===== src/rtl/pe_array_feeder_if.sv =====
// Operand vector stream into the systolic-array feeder: one (A-column, B-row) pair per beat.
// Latency: none, this is a wiring bundle.
// Backpressure: a beat transfers on a cycle where i_valid and o_ready are both high.
interface pe_array_feeder_if #(
    parameter int N     = 4,
    parameter int WIDTH = 8
);
    logic               i_valid;
    logic               o_ready;
    logic [N*WIDTH-1:0] i_a_vec;
    logic [N*WIDTH-1:0] i_b_vec;

    // Producer drives the vectors and valid; the feeder returns ready.
    modport master (output i_valid, output i_a_vec, output i_b_vec, input o_ready);
    modport slave  (input i_valid, input i_a_vec, input i_b_vec, output o_ready);
endinterface


===== src/rtl/pe_array_feeder.sv =====
// Skewing operand feeder and job sequencer for an N x N output-stationary MAC array.
// Latency: lane k of an accepted beat reaches the array edge k+1 cycles later; o_done 2N cycles after last accept.
// Backpressure: o_ready only while beats remain in STREAM; stalls inject zero beats. Optional FEEDER_STALL_CNT_EN adds o_stall_cnt.
module pe_array_feeder #(
    parameter int N     = 4,
    parameter int WIDTH = 8,
    parameter int KW    = 16
) (
    input  logic               i_clk,
    input  logic               i_arst_n,
    input  logic               i_start,
    input  logic [KW-1:0]      i_k,
    pe_array_feeder_if.slave   vec_if,
    output logic [N*WIDTH-1:0] o_a_lane,
    output logic [N*WIDTH-1:0] o_b_lane,
    output logic               o_doProcess,
    output logic               o_busy,
    output logic               o_done,
    input  logic               i_ack
`ifdef FEEDER_STALL_CNT_EN
    ,
    output logic [15:0]        o_stall_cnt
`endif
);

    localparam logic [1:0] ST_IDLE   = 2'd0;
    localparam logic [1:0] ST_STREAM = 2'd1;
    localparam logic [1:0] ST_DRAIN  = 2'd2;
    localparam logic [1:0] ST_DONE   = 2'd3;

    // Drain must cover the deepest lane skew plus the diagonal walk to PE(N-1,N-1).
    localparam int         DW         = $clog2(2 * N);
    localparam logic [DW-1:0] DRAIN_INIT = DW'(2 * N - 2);

    logic [1:0]    state_q, state_d;
    logic [KW-1:0] beats_q, beats_d;
    logic [DW-1:0] drain_q, drain_d;
    logic          do_q;
    logic          ready;
    logic          accept;

    assign ready          = (state_q == ST_STREAM) && (beats_q != '0);
    assign accept         = vec_if.i_valid && ready;
    assign vec_if.o_ready = ready;
    assign o_busy         = (state_q != ST_IDLE);
    assign o_done         = (state_q == ST_DONE);
    assign o_doProcess    = do_q;

    // Job sequencing: beat countdown while streaming, fixed-length drain, hold until acked.
    always_comb begin
        state_d = state_q;
        beats_d = beats_q;
        drain_d = drain_q;
        case (state_q)
            ST_IDLE: begin
                if (i_start) begin
                    beats_d = i_k;
                    drain_d = DRAIN_INIT;
                    state_d = (i_k == '0) ? ST_DRAIN : ST_STREAM;
                end
            end
            ST_STREAM: begin
                if (accept) begin
                    beats_d = beats_q - 1'b1;
                    if (beats_q == KW'(1)) begin
                        drain_d = DRAIN_INIT;
                        state_d = ST_DRAIN;
                    end
                end
            end
            ST_DRAIN: begin
                if (drain_q == '0) begin
                    state_d = ST_DONE;
                end else begin
                    drain_d = drain_q - 1'b1;
                end
            end
            ST_DONE: begin
                // Ack wins over a simultaneous start; the start is simply dropped.
                if (i_ack) begin
                    state_d = ST_IDLE;
                end
            end
            default: state_d = ST_IDLE;
        endcase
    end

    // State, counters and the array enable; enable follows next state so it drops the cycle after ack.
    always_ff @(posedge i_clk or negedge i_arst_n) begin
        if (!i_arst_n) begin
            state_q <= ST_IDLE;
            beats_q <= '0;
            drain_q <= '0;
            do_q    <= 1'b0;
        end else begin
            state_q <= state_d;
            beats_q <= beats_d;
            drain_q <= drain_d;
            do_q    <= (state_d != ST_IDLE);
        end
    end

    // Per-lane skew lines: lane k is k+1 registers deep so the array sees a diagonal wavefront.
    for (genvar k = 0; k < N; k++) begin : g_lane
        logic [WIDTH-1:0] a_sk_q [k+1];
        logic [WIDTH-1:0] b_sk_q [k+1];
        logic [WIDTH-1:0] a_in_d;
        logic [WIDTH-1:0] b_in_d;

        // Anything but an accepted beat enters as zero so the MACs add nothing.
        assign a_in_d = accept ? vec_if.i_a_vec[k*WIDTH +: WIDTH] : '0;
        assign b_in_d = accept ? vec_if.i_b_vec[k*WIDTH +: WIDTH] : '0;

        // Shift the lane one stage per cycle, unconditionally, to keep lanes aligned across stalls.
        always_ff @(posedge i_clk or negedge i_arst_n) begin
            if (!i_arst_n) begin
                for (int s = 0; s <= k; s++) begin
                    a_sk_q[s] <= '0;
                    b_sk_q[s] <= '0;
                end
            end else begin
                a_sk_q[0] <= a_in_d;
                b_sk_q[0] <= b_in_d;
                for (int s = 1; s <= k; s++) begin
                    a_sk_q[s] <= a_sk_q[s-1];
                    b_sk_q[s] <= b_sk_q[s-1];
                end
            end
        end

        assign o_a_lane[k*WIDTH +: WIDTH] = a_sk_q[k];
        assign o_b_lane[k*WIDTH +: WIDTH] = b_sk_q[k];
    end

`ifdef FEEDER_STALL_CNT_EN
    logic [15:0] stall_q;

    // Count streaming cycles that moved no beat; cleared by a new job, held after streaming ends.
    always_ff @(posedge i_clk or negedge i_arst_n) begin
        if (!i_arst_n) begin
            stall_q <= '0;
        end else if ((state_q == ST_IDLE) && i_start) begin
            stall_q <= '0;
        end else if ((state_q == ST_STREAM) && !accept && (stall_q != 16'hFFFF)) begin
            stall_q <= stall_q + 16'd1;
        end
    end

    assign o_stall_cnt = stall_q;
`endif

endmodule


===== src/flat_wrapper.sv =====
// flat-port wrapper written by rule: the top's interface ports become plain ports
module pe_array_feeder_flat 
#(
    parameter int N     = 4,
    parameter int WIDTH = 8,
    parameter int KW    = 16
)
  (i_clk, i_arst_n, i_start, i_k, o_a_lane, o_b_lane, o_doProcess, o_busy, o_done, i_ack, vec_if_i_valid, vec_if_i_a_vec, vec_if_i_b_vec, vec_if_o_ready);
  pe_array_feeder_if #(.N(N), .WIDTH(WIDTH)) vec_if_i ();
  input  logic i_clk;
  input  logic i_arst_n;
  input  logic i_start;
  input  logic [KW-1:0] i_k;
  output logic [N*WIDTH-1:0] o_a_lane;
  output logic [N*WIDTH-1:0] o_b_lane;
  output logic o_doProcess;
  output logic o_busy;
  output logic o_done;
  input  logic i_ack;
  input wire logic [$bits(vec_if_i.i_valid)-1:0] vec_if_i_valid;
  input wire logic [$bits(vec_if_i.i_a_vec)-1:0] vec_if_i_a_vec;
  input wire logic [$bits(vec_if_i.i_b_vec)-1:0] vec_if_i_b_vec;
  output wire logic [$bits(vec_if_i.o_ready)-1:0] vec_if_o_ready;
  assign vec_if_i.i_valid = vec_if_i_valid;
  assign vec_if_i.i_a_vec = vec_if_i_a_vec;
  assign vec_if_i.i_b_vec = vec_if_i_b_vec;
  assign vec_if_o_ready = vec_if_i.o_ready;
  pe_array_feeder #(.N(N), .WIDTH(WIDTH), .KW(KW)) u_core (.i_clk(i_clk), .i_arst_n(i_arst_n), .i_start(i_start), .i_k(i_k), .vec_if(vec_if_i), .o_a_lane(o_a_lane), .o_b_lane(o_b_lane), .o_doProcess(o_doProcess), .o_busy(o_busy), .o_done(o_done), .i_ack(i_ack));
endmodule

===== config.mk =====
export PLATFORM = ihp-sg13g2
export DESIGN_NAME = pe_array_feeder_flat
export DESIGN_NICKNAME = d
export VERILOG_FILES = /design/src/rtl/pe_array_feeder_if.sv /design/src/rtl/pe_array_feeder.sv /design/src/flat_wrapper.sv
export SDC_FILE = /design/constraint.sdc
export NUM_CORES = 1
export LEC_CHECK = 0
export BUFFER_PORTS_ARGS = -buffer_cell sg13g2_buf_2
export CAP_MARGIN = 20
export CORE_UTILIZATION = 53
export DETAILED_ROUTE_END_ITERATION = 7
export PLACE_DENSITY = 0.87
export SYNTH_ARGS = -nofsm -noshare
export SYNTH_HDL_FRONTEND = slang
export SYNTH_SLANG_ARGS = --single-unit

===== constraint.sdc =====
create_clock -name i_clk -period 1.6 [get_ports i_clk]
set_input_delay 0.08 -clock i_clk [delete_from_list [all_inputs] [get_ports i_clk]]
set_output_delay 0.08 -clock i_clk [all_outputs]
set_load 0.01 [all_outputs]

==> flow_summary.json, run 1 <==
{
  "wl_per_cell_um": 28.97,
  "io_pins": 153,
  "diodes": 0,
  "synth.area.mux_share": 0,
  "layout.nets": 815,
  "final_common_cell": "dfrbpq_1",
  "critPathMaxFanout": 8,
  "h-tree-depth": 5,
  "fin_worst_skew_ns": 0.01224,
  "yosys_warnings": 1,
  "grt_pass1_vias": 4337,
  "drive_gt1_frac": 0.2940,
  "cts_tree": "built",
  "syn-cell-area_um2": 11490,
  "fmaxAchievable_mhz": 680.6,
  "worst_slack_ns": 0.1306,
  "grt_usage": 0.08655,
  "wl_metal4_um": 881,
  "postSynthAreaPerCell_um2": 25.09,
  "clk_latency_ns": 0.37,
  "drc_errors": 0,
  "power.density_nw_per_um2": 787.6,
  "crit_start": "u_core.beats_q[4]",
  "synth_comb_area_leader": "simple AND/OR/NAND/NOR gates",
  "crit_end": "u_core.beats_q[3]",
  "synthSimpleGateAreaFrac": 0.1085,
  "reg2reg_depth": 6,
  "fin_crit_ns": 1.469,
  "wl_metal3_mm": 7.603,
  "final_cell_mix": "dfrbpq_1 (182), buf_2 (158), dlygate4sd3_1 (82), and2_1 (69), buf_1 (44)",
  "report.final.hold_viol_count": 0,
  "ctsLongestPathBuffers": 3,
  "drt_iter0_markers": 298,
  "multi_input_area_um2": 1903,
  "cts_sinks": 182,
  "tightest_slew_ns": 0.2738,
  "n_tap_cell": 0,
  "antenna_left": 0,
  "r2r_setup_slack_ns": 0.13,
  "routedLengthmetal2_mm": 12.89,
  "maxSlewHeadroom": 0.8908,
  "die_h_um": 182.2,
  "seq_area_frac_synth": 0.7760,
  "initial_core_util": 0.5446,
  "path_class": "flip-flop to flip-flop",
  "hp-class": "input port to flip-flop",
  "rsz0062_at_grt": "false",
  "io_buffers": 152,
  "failed_checks": "fanout limit",
  "p_leak_nw": 509.4,
  "regArea_um2": 8916,
  "vias": 4300,
  "crit_required_ns": 1.84,
  "r2r_start": "u_core.beats_q[4]",
  "drv_slew": 0,
  "critPathLaunchType": "flip-flop",
  "drtPass1Iterations": 4,
  "antenna_found_initial": 0,
  "worstPathArrival_ns": 1.71,
  "fanout_violations": 1,
  "via_per_inst": 5.827,
  "path_clk_slew_ns": 0.03,
  "topRoutingLayerUsed": "Metal4",
  "grt.overflow.total": 0,
  "synth-seq-cells": 182,
  "synth_nets": 543,
  "place_ws_ns": 0.1663,
  "numCtsBuffers": 49,
  "synth.distinct_cells": 30,
  "grt_max_degree": 17,
  "root_buffer": "buf_8",
  "drt-total-wl_mm": 21.38,
  "gp_congestion": 0.5387,
  "endpoint_kind": "flip-flop",
  "synth_xor_area_frac": 0,
  "rr_endpoint": "u_core.beats_q[3]",
  "setup_viol": 0,
  "netlist_instances": 458,
  "dp_hpwl_mm": 13.68,
  "rows": 38,
  "core-area_um2": 21100,
  "fill_cells": 752,
  "status": "finished, violations left",
  "fin_setup_tns_ns": 0,
  "peakVddDrop_uv": 6889,
  "die_area_um2": 33210,
  "max_cap_viol_count": 0,
  "synth_compound_area_frac": 0.05712,
  "grt_pass1_wl_mm": 32.69,
  "finalCritPeriodShare": 0.9184,
  "area_delta_synth_final_pct": 35.67,
  "fp.dieW_um": 182.2
}
-- worst max-delay path, cell delays in order (launching register included) --
cell and delay, ns:
dfrbpq_1 0.23, or4_2 0.30, nor4_2 0.24, a21o_1 0.29, buf_8 0.14, nor2_1 0.04, a21o_1 0.11
-- kinds of logic (layout without fill, tap and decap cells) --
| kind of cell | count (synthesis) | count (layout) |
|---|---|---|
| buffers and inverters | 75 | 355 |
| flip-flops | 182 | 182 |
| AND/OR/NAND/NOR | 135 | 135 |
| AO/OA/AOI/OAI | 66 | 66 |
-- flip-flops by register name, summed over array words and instances, names as in the netlist --
name / count
u_core.state_q: 2
u_core.drain_q: 3
u_core.o_a_lane: 24
u_core.o_b_lane: 24
u_core.g_lane.b_sk_q: 56
u_core.beats_q: 16
u_core.g_lane.a_sk_q: 56
u_core.o_doProcess: 1
-- power breakdown --
group	switching, mW	internal (mW)
Combinational	0.476	0.459
Clock	1.40	2.98
Sequential	0.182	6.77
Total	2.06	10.2
-- how the worst min path moves through the flow --
stage          cells past startpoint                     endpoint                   startpoint  slack, ns
2_1_floorplan                      1           u_core.o_doProcess                        i_ack       0.15
3_3_place_gp                       0          u_core.o_a_lane[11]  u_core.g_lane[1].a_sk_q[11]       0.18
3_5_place_dp                       0  u_core.g_lane[2].a_sk_q[13]  u_core.g_lane[2].a_sk_q[21]       0.18
4_1_cts                            4           u_core.beats_q[12]                      i_k[12]       0.02
5_1_grt                            4           u_core.beats_q[12]                      i_k[12]       0.04
6_report                           4           u_core.beats_q[12]                      i_k[12]       0.04
-- cells in the mapped netlist --
cell	number	area (um^2)
or4_1	3	43.55
or2_1	4	36.29
nor3_2	1	16.33
a221oi_1	2	29.03
nor2b_1	2	18.14
nor4_1	6	65.32
dfrbpq_1	182	8916
nor3_1	4	36.29
nand2_1	6	43.55
or3_1	1	12.70
and4_1	1	14.52
buf_1	54	391.9
buf_8	3	70.76
a21oi_1	13	117.9
nand2b_1	3	27.22
inv_1	8	43.55
or4_2	2	32.66
nand4_1	2	21.77
nor2_1	25	181.4
a21oi_2	1	14.52
buf_4	7	101.6
buf_16	1	45.36
a21o_1	5	63.50
o21ai_1	32	290.3
nor4_2	1	21.77
a22oi_1	13	141.0
buf_2	2	18.14
nand3_1	4	36.29
nor2b_2	1	12.70
and2_1	69	626.0
-- stage by stage --
step | hold slack, ns | util | instance area [um^2] | total power, mW | cells
global route | 0.04262 | 0.7389 | 15590 | 12.65 | 738
CTS | 0.02069 | 0.7382 | 15570 | 12.29 | 737
floorplan | 0.1534 | - | 11490 | 7.445 | 458
finish | 0.03529 | 0.7389 | 15590 | 12.28 | 738
detailed placement | 0.1842 | 0.6009 | 12680 | 7.782 | 596
global placement | 0.1840 | 0.6009 | 12680 | 7.716 | 596
-- cell type report --
class                           count  area share
Sequential cell                   182      0.5719
Timing Repair Buffer              288      0.2032
Multi-Input combinational cell    201      0.1221
Clock buffer                       49     0.09649
Clock inverter                     10    0.003492
Inverter                            8    0.002793
-- timing repair --
item                                    CTS  global route
setup buffers                             0             1
hold endpoints to repair                 83             0
endpoints found under the setup margin    0             1
hold buffers                             82             0
resized for setup                         0             0
-- routing by layer --
| metal | GRT usage | up-vias |
|---|---|---|
| Metal4 | 0.002837 | 0 |
| Metal1 | - | 2174 |
| Metal3 | 0.1083 | 147 |
| Metal5 | 0 | - |
| Metal2 | 0.2525 | 1979 |
No activity file was read; power rests on OpenSTA's default activity.
==> run 2, diff against run 1 <==
--- a/config.mk
+++ b/config.mk
@@ -7,9 +7,11 @@
 export LEC_CHECK = 0
 export BUFFER_PORTS_ARGS = -buffer_cell sg13g2_buf_2
 export CAP_MARGIN = 20
+export CORE_ASPECT_RATIO = 0.8
 export CORE_UTILIZATION = 53
 export DETAILED_ROUTE_END_ITERATION = 7
 export PLACE_DENSITY = 0.87
+export SLEW_MARGIN = 20
 export SYNTH_ARGS = -nofsm -noshare
 export SYNTH_HDL_FRONTEND = slang
 export SYNTH_SLANG_ARGS = --single-unit
==> run 2 against run 1 <==
  * The run still ends with fanout limit unresolved
  * Wire length is 5.3% higher
  * Combinational power about the same
  * Critical path depth unchanged
  * Die area grew 0.20%
  * Sequential share of layout area is 0.22 points higher
  * Clock-buffer cell count unchanged
  * Clock skew grew 0.0047 ns
  * Global-route usage is 0.54 points higher
  * Cell count decreased by 0.27%
==> flow_summary.json, run 2 (synthesis results as in run 1) <==
{
  "crit_required_ns": 1.84,
  "maxSlewHeadroom": 0.8642,
  "antenna_found_initial": 0,
  "peakVddDrop_uv": 4807,
  "r2r_setup_slack_ns": 0.14,
  "io_buffers": 152,
  "grt_pass1_wl_mm": 34.66,
  "fp.dieW_um": 199.6,
  "dp_hpwl_mm": 13.89,
  "cts_sinks": 182,
  "final_cell_mix": "dfrbpq_1 (182), buf_2 (155), dlygate4sd3_1 (81), and2_1 (69), buf_1 (49)",
  "max_cap_viol_count": 0,
  "endpoint_kind": "flip-flop",
  "drt_iter0_markers": 418,
  "core-area_um2": 21100,
  "p_int_mw": 10.21,
  "post_cts.repair.setup_buffers": 0,
  "fin_worst_skew_ns": 0.01690,
  "path_class": "flip-flop to flip-flop",
  "ctsLongestPathBuffers": 3,
  "fin_setup_tns_ns": 0,
  "io_pins": 153,
  "report.final.hold_viol_count": 0,
  "power.density_nw_per_um2": 789.8,
  "worstPathArrival_ns": 1.71,
  "initial_core_util": 0.5446,
  "critPathMaxFanout": 8,
  "drt-total-wl_mm": 22.51,
  "reg2reg_depth": 6,
  "h-tree-depth": 5,
  "metal4_usage": 0.007709,
  "grt_use_metal2": 0.2500,
  "net-switching-power_mw": 2.056,
  "grt_util_metal3": 0.1234,
  "rows": 34,
  "drtPass1Iterations": 4,
  "gp_congestion": 0.5942,
  "largestRegisters": "u_core.g_lane.a_sk_q: 56 flops, u_core.g_lane.b_sk_q: 56 flops",
  "setup_viol": 0,
  "wl_per_cell_um": 30.59,
  "grt_usage": 0.09197,
  "via_per_inst": 5.965,
  "clk_latency_ns": 0.37,
  "drive_gt1_frac": 0.2867,
  "top_usage_layer": "Metal2",
  "clkPwrFrac": 0.356,
  "path_clk_slew_ns": 0.03,
  "rsz0062_at_grt": "false",
  "ctsResizeCount": 0,
  "vias": 4390,
  "multi_input_area_um2": 1903,
  "p_leak_nw": 510.4,
  "critPathLaunchType": "flip-flop",
  "swShare": 0.1676,
  "grt_pass1_vias": 4580,
  "layout.nets": 813,
  "hp-class": "input port to flip-flop",
  "fmaxAchievable_mhz": 684.7,
  "comb_power_share": 0.076,
  "drv_slew": 0,
  "antenna_left": 0,
  "die_h_um": 166.7,
  "status": "finished, violations left",
  "cts_tree": "built",
  "finalCritPeriodShare": 0.9129,
  "regArea_um2": 8916,
  "fin_crit_ns": 1.461,
  "root_buffer": "buf_8",
  "final_common_cell": "dfrbpq_1",
  "fill_cells": 761,
  "drc_errors": 0,
  "ctsHoldBuffers": 81,
  "failed_checks": "fanout limit",
  "postPlaceCellArea_um2": 12650,
  "hold-path-cell-count": 4,
  "numCtsBuffers": 49,
  "n_tap_cell": 0,
  "p_seq_frac": 0.567,
  "die_area_um2": 33280,
  "stdcell_area_um2": 15530,
  "grt_max_degree": 17,
  "grt.overflow.total": 0,
  "tightest_slew_ns": 0.3404,
  "fanout_violations": 1,
  "diodes": 0,
  "area_delta_synth_final_pct": 35.15
}
==> run 2: per-stage QoR <==
stage               std cells  setup WS [ns]  total power [mW]  hold WS [ns]  utilization
global route              736        0.04400             12.66      0.009341       0.7361
detailed placement        596         0.1793             7.779        0.1842       0.5995
global placement          596         0.2503             7.710        0.1838       0.5995
floorplan                 458         0.3618             7.445        0.1534            -
CTS                       736         0.1748             12.30      0.002279       0.7361
finish                    736         0.1394             12.27       0.02431       0.7361
==> run 2: path summary, 6_finish.rpt <==
check	start	endpoint
max reg2reg	u_core.beats_q[4]	u_core.beats_q[5]
max	u_core.beats_q[4]	u_core.beats_q[5]
min in group asynchronous	i_arst_n	u_core.state_q[1]
min	i_k[5]	u_core.beats_q[5]
min reg2reg	u_core.g_lane[3].b_sk_q[12]	u_core.o_b_lane[28]
max in group asynchronous	i_arst_n	u_core.g_lane[1].b_sk_q[11]
==> run 2: layer usage <==
layer,up-vias,routed length (um)
Metal1,2177,-
Metal2,2008,12700
Metal3,205,8417
Metal4,0,1399
Metal5,-,0
==> run 2: cell type report <==
cell class,count,area share
inverter,8,0.002804
sequential,182,0.5741
clock inverter,10,0.003505
timing repair buffer,286,0.2001
multi-input combinational,201,0.1226
clock buffer,49,0.09686
==> run 2: power by group through the flow <==
stage / clock [mW] / combinational, mW / sequential [mW]
finish: 4.37 / 0.935 / 6.96
floorplan: 0 / 0.501 / 6.94
detailed placement: 0 / 0.778 / 7.00
global placement: 0 / 0.737 / 6.97
CTS: 4.44 / 0.906 / 6.95
global route: 4.64 / 1.02 / 7.00
==> run 2: critical path: stages (launching register included) <==
cell	delay, ns
dfrbpq_1	0.22
or4_2	0.30
nor4_2	0.23
a21o_1	0.30
buf_8	0.14
nor2_1	0.04
a21o_1	0.11
==> run 3, diff against run 2 <==
--- a/config.mk
+++ b/config.mk
@@ -11,6 +11,7 @@
 export CORE_UTILIZATION = 53
 export DETAILED_ROUTE_END_ITERATION = 7
 export PLACE_DENSITY = 0.87
+export RECOVER_POWER = 100
 export SLEW_MARGIN = 20
 export SYNTH_ARGS = -nofsm -noshare
 export SYNTH_HDL_FRONTEND = slang
==> run 3 against run 2 <==
  * The flow still finishes with violations (fanout limit)
  * Global-route usage is the same
  * Critical path depth is the same
  * Maximum frequency fell by 0.65%
  * Via count decreased by 0.14%
  * Critical endpoint is now u_core.beats_q[8]
  * Register-to-register slack is essentially flat
  * Largest power group unchanged
  * Clock power about the same
  * Sequential power hardly changed
  * Highest routed layer unchanged
  * Die area unchanged
==> flow_summary.json, run 3 (synthesis results as in run 1) <==
{
  "power.total_mw": 12.23,
  "antenna_left": 0,
  "vias": 4384,
  "path_cells": "or4_1, buf_1, nor3_1, nand2_1, o21ai_1, a22oi_1",
  "drv_slew": 0,
  "numCtsBuffers": 49,
  "diodes": 0,
  "grt_max_degree": 17,
  "drt-total-wl_mm": 22.33,
  "gp_congestion": 0.5942,
  "fin_worst_skew_ns": 0.009981,
  "crit_path_top_delay_cell": "nor3_1",
  "grt.overflow.total": 0,
  "n_tap_cell": 0,
  "setup_viol": 0,
  "fanout_violations": 1,
  "wl_per_cell_um": 30.34,
  "fin_crit_ns": 1.470,
  "grt_usage": 0.09197,
  "rows": 34,
  "report.final.hold_viol_count": 0,
  "failed_checks": "fanout limit",
  "cpPeakStageDelay_ns": 0.40,
  "clk_latency_ns": 0.37,
  "cts_sinks": 182,
  "wl_metal4_mm": 1.463,
  "io_buffers": 152,
  "status": "finished, violations left",
  "grt_pass1_vias": 4580,
  "layout.nets": 813,
  "tightest_slew_ns": 0.4634,
  "worstPathArrival_ns": 1.69,
  "path_clk_slew_ns": 0.03,
  "core-area_um2": 21100,
  "rsz0062_at_grt": "false",
  "initial_core_util": 0.5446,
  "critPathLaunchType": "flip-flop",
  "cts_tree": "built",
  "dp_hpwl_mm": 13.89,
  "h-tree-depth": 5,
  "post_cts.repair.setup_buffers": 0,
  "area_delta_synth_final_pct": 33.92,
  "peakVddDrop_uv": 4841,
  "drtPass1Iterations": 4,
  "fp.dieW_um": 199.6,
  "ctsHoldBuffers": 81,
  "grt_pass1_wl_mm": 34.66,
  "largestRegisters": "u_core.g_lane.a_sk_q: 56 flops, u_core.g_lane.b_sk_q: 56 flops",
  "worst_slack_ns": 0.1299,
  "drive_gt1_frac": 0.1875,
  "via_per_inst": 5.957,
  "crit_buf_inv": 1,
  "ctsLongestPathBuffers": 3,
  "wl_metal3_mm": 8.370,
  "max_cap_viol_count": 0,
  "final_cell_mix": "dfrbpq_1 (182), buf_1 (120), buf_2 (84), dlygate4sd3_1 (81), and2_1 (69)",
  "power.density_nw_per_um2": 795.1,
  "p_leak_nw": 510.1,
  "place_ws_ns": 0.1793,
  "drc_errors": 0,
  "die_area_um2": 33280,
  "endpoint_kind": "flip-flop",
  "crit_family": "simple AND/OR/NAND/NOR gates",
  "path_class": "flip-flop to flip-flop",
  "stdcell_area_um2": 15390,
  "drt_iter0_markers": 479,
  "finalCritPeriodShare": 0.9188,
  "fmaxAchievable_mhz": 680.2,
  "ctsResizeCount": 0,
  "root_buffer": "buf_8",
  "critPathMaxFanout": 7,
  "postPlaceCellArea_um2": 12650,
  "fin_setup_tns_ns": 0,
  "maxSlewHeadroom": 0.8152,
  "final_common_cell": "dfrbpq_1",
  "die_h_um": 166.7,
  "hp-class": "input port to flip-flop",
  "routedLengthmetal2_mm": 12.50,
  "antenna_found_initial": 0,
  "crit_required_ns": 1.82,
  "io_pins": 153
}
-- run 3: changes by cell type in the layout (fill, tap and decap cells not counted) --
cell	before	now
buf_1	49	120
a21oi_2	1	0
buf_2	155	84
nor3_2	1	0
a21oi_1	13	14
nor3_1	4	5
-- run 3: per-layer routing --
layer   share of wire  global-route usage  up-vias
Metal1              -                   -     2176
Metal2           0.56              0.2500     1994
Metal3           0.37              0.1234      214
Metal4          0.066            0.007709        0
Metal5              0                   0        -
-- run 3: power by group --
group | internal (mW) | switching (mW)
Sequential | 6.77 | 0.181
Clock | 2.98 | 1.39
Combinational | 0.426 | 0.480
Total | 10.2 | 2.05
-- run 3: layout make-up --
| class | instances | area, um^2 |
|---|---|---|
| clock inverters | 10 | 54.43 |
| clock buffers | 49 | 1504 |
| multi-input cells | 201 | 1891 |
| repair buffers | 286 | 2979 |
| inverters | 8 | 43.55 |
| flip-flops and latches | 182 | 8916 |
| fillers | 799 | 5710 |
-- run 3: final timing paths --
path                                                  start                     endpoint  slack, ns  cells past startpoint
max in group asynchronous                          i_arst_n  u_core.g_lane[1].b_sk_q[11]       0.91                      4
min in group asynchronous                          i_arst_n            u_core.state_q[1]       0.13                      2
worst min register to register  u_core.g_lane[3].b_sk_q[12]          u_core.o_b_lane[28]       0.19                      0
worst max-delay path                      u_core.beats_q[0]            u_core.beats_q[8]       0.13                      6
worst min-delay path                                 i_k[5]            u_core.beats_q[5]       0.02                      4
worst max register to register            u_core.beats_q[0]            u_core.beats_q[8]       0.13                      6
-- run 3: tightest hold or removal path, cell delays in order --
cell	delay [ns]
buf_2	0.07
a22oi_1	0.08
nor2_1	0.05
a21o_1	0.08
-- run 3: stage by stage --
| stage | hold WS (ns) | util | cells |
|---|---|---|---|
| after global placement | 0.1838 | 0.5995 | 596 |
| after floorplan | 0.1534 | - | 458 |
| after CTS | 0.002279 | 0.7361 | 736 |
| final | 0.02345 | 0.7294 | 736 |
| after detailed placement | 0.1842 | 0.5995 | 596 |
| after global routing | 0.009341 | 0.7294 | 736 |
